### src/rtl/ds_operand_stage.sv
// Decode-stage operand resolver, interlock and LA32R branch unit.
// Optional macro DS_FWD_EN enables bypass from the in-flight writers; undefined means interlock only.
module ds_operand_stage #(
    parameter int unsigned XLEN    = 32,
    parameter int unsigned NUM_FWD = 3
) (
    input  logic                    clk,
    input  logic                    reset,
    input  logic                    fs_valid,
    input  logic [XLEN-1:0]         fs_pc,
    input  logic [31:0]             fs_inst,
    output logic                    ds_allow_in,
    output logic [4:0]              rf_raddr1,
    output logic [4:0]              rf_raddr2,
    input  logic [XLEN-1:0]         rf_rdata1,
    input  logic [XLEN-1:0]         rf_rdata2,
    input  logic [NUM_FWD-1:0]      fwd_valid,
    input  logic [NUM_FWD-1:0]      fwd_we,
    input  logic [NUM_FWD-1:0]      fwd_ready,
    input  logic [5*NUM_FWD-1:0]    fwd_waddr,
    input  logic [XLEN*NUM_FWD-1:0] fwd_wdata,
    input  logic                    es_allow_in,
    output logic                    ds_to_es_valid,
    output logic [XLEN-1:0]         ds_pc,
    output logic [31:0]             ds_inst,
    output logic [XLEN-1:0]         ds_src1,
    output logic [XLEN-1:0]         ds_src2,
    output logic                    br_taken,
    output logic [XLEN-1:0]         br_target,
    output logic [31:0]             stall_cnt
);

    typedef struct packed {
        logic            hazard;
        logic [XLEN-1:0] data;
    } port_res_t;

    logic            ds_valid;
    logic            ready_go;
    logic            fire;
    logic            taken;
    logic [5:0]      op6;
    logic [6:0]      op7;
    logic            is_b, is_bl, is_jirl;
    logic            is_beq, is_bne, is_blt, is_bge, is_bltu, is_bgeu;
    logic            is_cond_br, is_3r, is_store, is_lu12i, is_pcadd;
    logic            use1, use2;
    port_res_t       res1, res2;
    logic [XLEN-1:0] offs16_x, offs26_x;

    // Instruction class decode from the held instruction
    assign op6        = ds_inst[31:26];
    assign op7        = ds_inst[31:25];
    assign is_jirl    = (op6 == 6'h13);
    assign is_b       = (op6 == 6'h14);
    assign is_bl      = (op6 == 6'h15);
    assign is_beq     = (op6 == 6'h16);
    assign is_bne     = (op6 == 6'h17);
    assign is_blt     = (op6 == 6'h18);
    assign is_bge     = (op6 == 6'h19);
    assign is_bltu    = (op6 == 6'h1a);
    assign is_bgeu    = (op6 == 6'h1b);
    assign is_cond_br = is_beq | is_bne | is_blt | is_bge | is_bltu | is_bgeu;
    assign is_3r      = (op6 == 6'h00) && (ds_inst[25:22] == 4'd0) && (ds_inst[21:20] == 2'b01);
    assign is_store   = (op6 == 6'h0a) &&
                        ((ds_inst[25:22] == 4'd4) || (ds_inst[25:22] == 4'd5) || (ds_inst[25:22] == 4'd6));
    assign is_lu12i   = (op7 == 7'b0001010);
    assign is_pcadd   = (op7 == 7'b0001110);

    assign use1      = ~(is_b | is_bl | is_lu12i | is_pcadd);
    assign use2      = is_3r | is_cond_br | is_store;
    assign rf_raddr1 = ds_inst[9:5];
    assign rf_raddr2 = (is_cond_br | is_store) ? ds_inst[4:0] : ds_inst[14:10];

    // Only the youngest matching writer is considered; an older one is never used to skip a stall
    function automatic port_res_t resolve(input logic [4:0]      raddr,
                                          input logic            used,
                                          input logic [XLEN-1:0] rdata);
        port_res_t res;
        logic      found;
        res.hazard = 1'b0;
        res.data   = (raddr == 5'd0) ? '0 : rdata;
        found      = 1'b0;
        for (int i = 0; i < int'(NUM_FWD); i++) begin
            if (!found && used && fwd_valid[i] && fwd_we[i] &&
                (fwd_waddr[5*i +: 5] != 5'd0) && (fwd_waddr[5*i +: 5] == raddr)) begin
                found = 1'b1;
`ifdef DS_FWD_EN
                if (fwd_ready[i]) begin
                    res.data = fwd_wdata[XLEN*i +: XLEN];
                end else begin
                    res.hazard = 1'b1;
                end
`else
                res.hazard = 1'b1;
`endif
            end
        end
        return res;
    endfunction

`ifndef DS_FWD_EN
    logic unused_fwd;
    assign unused_fwd = ^{fwd_ready, fwd_wdata};
`endif

    always_comb begin
        res1 = resolve(rf_raddr1, use1, rf_rdata1);
        res2 = resolve(rf_raddr2, use2, rf_rdata2);
    end

    assign ds_src1 = res1.data;
    assign ds_src2 = res2.data;

    assign ready_go       = ~(res1.hazard | res2.hazard);
    assign ds_to_es_valid = ds_valid & ready_go;
    assign fire           = ds_to_es_valid & es_allow_in;
    assign ds_allow_in    = ~ds_valid | (ready_go & es_allow_in);

    // Branch condition: rj in ds_src1, rd in ds_src2
    always_comb begin
        taken = is_b | is_bl | is_jirl;
        if (is_beq)  taken = (ds_src1 == ds_src2);
        if (is_bne)  taken = (ds_src1 != ds_src2);
        if (is_blt)  taken = ($signed(ds_src1) <  $signed(ds_src2));
        if (is_bge)  taken = ($signed(ds_src1) >= $signed(ds_src2));
        if (is_bltu) taken = (ds_src1 <  ds_src2);
        if (is_bgeu) taken = (ds_src1 >= ds_src2);
    end

    assign offs16_x = {{(XLEN-18){ds_inst[25]}}, ds_inst[25:10], 2'b00};
    assign offs26_x = {{(XLEN-28){ds_inst[9]}}, ds_inst[9:0], ds_inst[25:10], 2'b00};

    always_comb begin
        br_target = ds_pc + offs16_x;
        if (is_jirl) begin
            br_target = ds_src1 + offs16_x;
        end else if (is_b | is_bl) begin
            br_target = ds_pc + offs26_x;
        end
    end

    // Redirect only on the leaving cycle so a stalled branch pulses once
    assign br_taken = fire & taken & ~reset;

    always_ff @(posedge clk) begin
        if (reset) begin
            ds_valid  <= 1'b0;
            ds_pc     <= '0;
            ds_inst   <= '0;
            stall_cnt <= '0;
        end else begin
            if (ds_allow_in) begin
                ds_valid <= fs_valid & ~br_taken;
                ds_pc    <= fs_pc;
                ds_inst  <= fs_inst;
            end
            if (ds_valid && !ready_go && (stall_cnt != 32'hFFFF_FFFF)) begin
                stall_cnt <= stall_cnt + 32'd1;
            end
        end
    end

endmodule

### config.mk
export PLATFORM = asap7
export DESIGN_NAME = ds_operand_stage
export DESIGN_NICKNAME = d
export VERILOG_FILES = /design/src/rtl/ds_operand_stage.sv
export SDC_FILE = /design/constraint.sdc
export NUM_CORES = 1
export LEC_CHECK = 0
export BUFFER_PORTS_ARGS = -buffer_cell BUFx2_ASAP7_75t_R
export CORE_MARGIN = 1.2
export CORE_UTILIZATION = 57
export CORNER = BC
export DETAILED_ROUTE_END_ITERATION = 6
export PLACE_DENSITY = 0.95
export SYNTH_ARGS = -nofsm -noshare
export SYNTH_HDL_FRONTEND = slang
export SYNTH_SLANG_ARGS = --single-unit
export TNS_END_PERCENT = 10
### constraint.sdc
# times in ps, capacitances in fF
create_clock -name clk -period 865 [get_ports clk]
set_input_delay 86.5 -clock clk [delete_from_list [all_inputs] [get_ports clk]]
set_output_delay 86.5 -clock clk [all_outputs]
set_load 3 [all_outputs]
==> results of run 1 <==
## placed cells by master, fill, tap and decap left out, types with 32 or more instances in the layout
master	netlist	layout
AO21x1	168	168
MAJx2	32	32
NAND2x1	69	69
INVx1	164	164
OR3x1	60	60
NOR2x1	37	37
XNOR2x2	118	118
OAI21x1	43	43
OR2x2	49	49
DFFHQNx1	97	97
BUFx2	77	357
OA21x2	72	72
AND2x2	88	88
OA211x2	79	79
AND3x1	62	62
## per-stage QoR
stage	hold slack, ps	setup slack [ps]
6_report	39.8	130
4_1_cts	39.7	136
5_1_grt	42.6	117
3_5_place_dp	38.9	197
2_1_floorplan	37.5	203
3_3_place_gp	38.5	204
## state kept, by name, summed over array words and instances, names as in the netlist
register / count
ds_inst: 32
ds_pc: 32
stall_cnt: 32
ds_valid: 1
## layer usage
metal	GRT usage, %	part of all wire [%]	up-vias
M7	0	0	-
M6	0	0	2
M5	4.22	4.5	2
M4	4.64	16	237
M3	28.7	47	1531
M2	32.7	33	8055
M1	-	-	5707
## worst register-to-register path: cells and delay by family (launching register included)
kind,cells,stage delay [ps]
compound gates,3,110
buf+inv,5,168
flops,1,40
simple gates,7,238
xor+xnor,1,32
## kinds of logic after synthesis
family / count (synthesis) / share of synthesized area (%)
AND/OR/NAND/NOR: 449 / 25.2
adder cells (fa/ha/maj): 36 / 2.99
AO/OA/AOI/OAI: 466 / 31.2
XOR/XNOR: 148 / 14.2
buffers and inverters: 274 / 9.56
flip-flops: 97 / 16.9
## worst max-delay path by stage
| stage | endpoint | slack [ps] |
|---|---|---|
| 2_1_floorplan | br_target[31] | 203 |
| 3_3_place_gp | br_target[31] | 204 |
| 3_5_place_dp | br_target[31] | 197 |
| 4_1_cts | br_target[31] | 136 |
| 5_1_grt | br_target[31] | 117 |
| 6_report | br_target[31] | 130 |
## where the power goes
group	internal (mW)	switching [mW]	total [mW]
combinational	0.242	0.242	0.485
clock	0.0337	0.0721	0.106
sequential	0.181	0.0210	0.202
total	0.457	0.335	0.792
## layout make-up
cell class	instances	area, um^2
clock inverters	7	1.02
multi-input cells	1099	124
well taps	124	3.62
repair buffers	363	26.6
flip-flops and latches	97	28.3
fillers	1404	93.6
inverters	179	8.16
clock buffers	9	0.919
==> flow_summary.ini, run 1 <==
[clock_network]
clk_latency_ps = 53
cts.reportedPaths.clkPinSlew_ps = 25
numCtsBuffers = 9
postCtsSetupBuffers = 0
clock_path_buffers = 2
ctsResizeCount = 0
cts_htree_levels = 3
cts_tree = done
cts_sinks = 97
clock-root-buffer = BUFx4
cts_hold_buf = 0

[floorplan]
start_util_pct = 58.8
placementRows = 62
core_um2 = 286
die_h_um = 19.6
ioPinCount = 457
die_area_um2 = 383
die_w_um = 19.6

[setup_path]
crit_arrival_ps = 648
r2r_end = ds_pc[31]
required_ps = 779
path_class = reg -> out
cp-start-kind = register
cp.depth = 19
rrSetupSlack_ps = 275
crit_start = ds_inst[8]
crit_family = compound AO/OA/AOI/OAI gates
worstPathMaxFanout = 13
path_cells = INVx1, OR5x1, NAND2x1, FAx1, FAx1, OA21x2, OA33x2, OA211x2, OA31x2, OAI21x1, AOI21x1, OA221x2, OR3x1, OA211x2, AO22x1, XOR2x2, AND2x2, AO21x1, BUFx2
endpoint_kind = primary output
path_buf_inv = 2
critPathMaxStageDelay_ps = 56
slowest_stage = DFFHQNx1
r2r_cells = 16
r2r_start = ds_inst[25]

[synth]
ys_seq_area_share_pct = 16.9
synth_ff_type = DFFHQNx1
synth_common_cells = AO21x1, INVx1, XNOR2x2
yosys_warnings = 1
synth_most_common_cell = AO21x1
syn_inst = 1470
synthTopCellsByArea = DFFHQNx1, XNOR2x2, AO21x1, OA211x2, AND2x2
syn_nets = 1726
synth.largest_area_cell = DFFHQNx1
ys_types = 56
syn_area_um2 = 168
syn_area_per_cell_um2 = 0.114
yosysTopAreaCellShare_pct = 16.9
async_flop_share_pct = 0
ys_ff_latch = 97

[worst_hold_path]
whs_path_depth = 1
min_path_type = reg -> reg
hold_start = stall_cnt[31]
min_to = stall_cnt[31]

[place]
portBuffers = 357
gp_congestion = 0.611
detailed_place_hpwl_um = 3920
placed_cell_area_um2 = 190
dp.cells = 1862

[detailed_routing]
m3WireLength_um = 2240
drc = 0
drt_iter0_markers = 372
avgRoutedWirePerCell_um = 2.55
m2_length_um = 1560
wl_um = 4790
vias = 15500
dr.pass1.iters = 4
routed-wl-m4_um = 779
ant_nets = 0
viasPerCell = 8.27

[grt]
grt_first_pass_wirelength_um = 7200
grt_start_max_net_pins = 65
grt_pass1_vias = 13600
grt_use_total_pct = 14.4
overflow = 0

[finish]
fin_area_um2 = 192
n_antenna_cell = 0
area_growth_pct = 14.4
drive_gt1_share_pct = 51.3
nNetsFinal = 2005
fin_cells = 1878
utilization_pct = 67.2

[sta]
clock_skew_ps = 4.99
worst_pin_slew_ps = 159
fin_setup_tns_ps = 0
drv_slew = 0
rsz0062_at_grt = no
finalCriticalPeriod_ps = 735
finalSetupViolCount = 0
max_slew_margin_pct = 50.3
max_freq_ghz = 1.36
finalHoldViolCount = 0
period_share_pct = 84.9

[power]
p_leak_nw = 128
peakVddDrop_v = 0.00177
p_total_mw = 0.792
powerDensity_nw_per_um2 = 4120

[outcome]
status = finished, final reports clean

[run]
cap_violations = 0
Power figures use the tool's default switching activity.
==> run 2, diff against run 1 <==
--- a/config.mk
+++ b/config.mk
@@ -5,12 +5,13 @@
 export SDC_FILE = /design/constraint.sdc
 export NUM_CORES = 1
 export LEC_CHECK = 0
+export ABC_AREA = 1
 export BUFFER_PORTS_ARGS = -buffer_cell BUFx2_ASAP7_75t_R
 export CORE_MARGIN = 1.2
-export CORE_UTILIZATION = 57
+export CORE_UTILIZATION = 48
 export CORNER = BC
 export DETAILED_ROUTE_END_ITERATION = 6
-export PLACE_DENSITY = 0.95
+export PLACE_DENSITY = 0.92
 export SYNTH_ARGS = -nofsm -noshare
 export SYNTH_HDL_FRONTEND = slang
 export SYNTH_SLANG_ARGS = --single-unit
==> constraint.sdc (replaced) <==
# times in ps, capacitances in fF
create_clock -name clk -period 600 [get_ports clk]
set_input_delay 60 -clock clk [delete_from_list [all_inputs] [get_ports clk]]
set_output_delay 60 -clock clk [all_outputs]
set_load 3 [all_outputs]
==> flow_summary.ini, run 2 <==
[outcome]
status = finished, final reports clean

[setup_path]
cp.depth = 23
cp-start-kind = register
crit_arrival_ps = 531
slowest_stage = DFFHQNx1
r2r_start = ds_inst[26]
r2r_cells = 23
worstPathMaxFanout = 20
worst_path_most_repeated_cell = NOR2x1
r2r_end = ds_valid
required_ps = 540
crit_path_end = br_taken
rrSetupSlack_ps = 114
path_class = reg -> out
critPathMaxStageDelay_ps = 60
crit_family = simple AND/OR/NAND/NOR gates
crit_start = ds_inst[26]
path_buf_inv = 5
path_cells = INVx2, NOR2x1, NAND2x1, NOR3x1, NOR2x2, NAND2x2, NAND2x2, NAND2x2, BUFx3, OAI21x1, XOR2x2, INVx1, NOR2x1, NAND2x1, NOR2x1, NAND2x1, NOR2x1, AND2x2, NOR2x1, OAI21x1, OAI21x1, INVx1, BUFx2
endpoint_kind = primary output

[power]
powerDensity_nw_per_um2 = 5380
peakVddDrop_v = 0.00197
p_leak_nw = 135

[synth]
syn_inst = 1650
synth.largest_area_cell = DFFHQNx1
synth_most_common_cell = INVx1
synth_ff_type = DFFHQNx1
syn_nets = 1906
yosys_warnings = 1
syn_area_um2 = 173
synth_common_cells = INVx1, NAND2x1, AND2x2
ys_ff_latch = 97
ys_seq_area_share_pct = 16.3
synthTopCellsByArea = DFFHQNx1, XOR2x2, NAND2x1, INVx1, AND2x2
syn_area_per_cell_um2 = 0.105
ys_types = 39
yosysTopAreaCellShare_pct = 16.3
async_flop_share_pct = 0

[sta]
drv_slew = 0
finalSetupViolCount = 0
period_share_pct = 98.5
fin_setup_tns_ps = 0
fin_ws_ps = 8.81
max_freq_ghz = 1.69
hold_slack_ps = 22.9
rsz0062_at_grt = yes
finalCriticalPeriod_ps = 591
finalHoldViolCount = 0
worst_pin_slew_ps = 168
max_slew_margin_pct = 47.6
clock_skew_ps = 6.78

[floorplan]
die_area_um2 = 458
start_util_pct = 49.1
placementRows = 69
ioPinCount = 457
core_um2 = 353
die_h_um = 21.4
die_w_um = 21.4

[place]
place_ws_ps = 64.5
detailed_place_hpwl_um = 3910
gp_congestion = 0.623
portBuffers = 357

[clock_network]
postCtsSetupBuffers = 0
cts_hold_buf = 0
clock_path_buffers = 2
clock-root-buffer = BUFx4
numCtsBuffers = 9
cts.reportedPaths.clkPinSlew_ps = 32
clk_latency_ps = 55
cts_sinks = 97
cts_htree_levels = 3
ctsResizeCount = 0
cts_tree = done

[finish]
nNetsFinal = 2224
drive_gt1_share_pct = 41.7
area_growth_pct = 16.7
n_antenna_cell = 0
reg_top3 = ds_inst: 32 flops, ds_pc: 32 flops, stall_cnt: 32 flops
mostFrequentLayoutCells = BUFx2, INVx1, NAND2x1, AND2x2, NOR2x1
final_common_cell = BUFx2

[grt]
grt_pass1_vias = 13900
grt_use_total_pct = 11.7
overflow = 0
grt_start_max_net_pins = 91
grt_first_pass_wirelength_um = 6960

[detailed_routing]
vias = 14700
avgRoutedWirePerCell_um = 2.16
ant_nets = 0
drc = 0
drt_iter0_markers = 281
dr.pass1.iters = 4
viasPerCell = 6.97
wl_um = 4550

[run]
cap_violations = 0

[worst_hold_path]
min_path_type = in -> reg
==> run 2: worst reg2reg max path: stages (launching register included) <==
cell and delay, ps:
DFFHQNx1 60, INVx2 19, NOR2x1 13, NAND2x1 16
NOR3x1 22, NOR2x2 22, NAND2x2 10, NAND2x2 18
NAND2x2 21, BUFx3 45, OAI21x1 35, XOR2x2 37
INVx1 11, NOR2x1 10, NAND2x1 14, NOR2x1 13
NAND2x1 13, NOR2x1 14, AND2x2 21, NOR2x1 9
OAI21x1 10, OAI21x1 17, NAND2x1 12, AOI21x1 10
==> run 2: worst min path at each step <==
stage	startpoint	depth (start not counted)	to
2_1_floorplan	stall_cnt[16]	1	stall_cnt[16]
3_3_place_gp	stall_cnt[22]	1	stall_cnt[22]
3_5_place_dp	stall_cnt[16]	1	stall_cnt[16]
4_1_cts	fs_valid	3	ds_valid
5_1_grt	fs_valid	3	ds_valid
6_report	fs_valid	3	ds_valid
==> run 2: routing by layer <==
layer,wire length [um],GRT usage (%),up-vias,share of wire [%]
M2,1510,24.3,7577,33
M5,263,4.30,0,5.8
M7,0,0,-,0
M6,0,0,0,0
M3,2190,24.4,1075,48
M4,584,3.69,215,13
M1,-,-,5853,-
==> run 2: final cells by class <==
cell class	count	area, um^2
repair buffers	365	26.8
clock buffers	11	1.47
flip-flops and latches	97	28.3
clock inverters	5	1.21
multi-input cells	1178	126
fillers	1746	151
well taps	138	4.02
inverters	317	14.1
==> run 2: through the flow <==
step / cell area, um^2 / power (mW) / util (%) / cells
2_1_floorplan: 173 / 0.799 / - / 1650
3_3_place_gp: 199 / 0.912 / 56.5 / 2095
6_report: 202 / 1.09 / 57.3 / 2111
3_5_place_dp: 199 / 0.921 / 56.5 / 2095
4_1_cts: 202 / 1.09 / 57.3 / 2111
5_1_grt: 202 / 1.12 / 57.3 / 2111
==> run 2: kinds of logic after synthesis <==
logic type,after synthesis,synth area share [%]
compound gates,415,26.0
xor+xnor,144,13.3
fa+ha+maj,10,0.925
buf+inv,375,10.8
flops,97,16.3
simple gates,609,32.6
==> run 2: where the power goes <==
group / internal (mW) / switching [mW] / total (mW)
clock network: 0.0714 / 0.104 / 0.175
registers: 0.255 / 0.0165 / 0.271
logic: 0.287 / 0.355 / 0.643
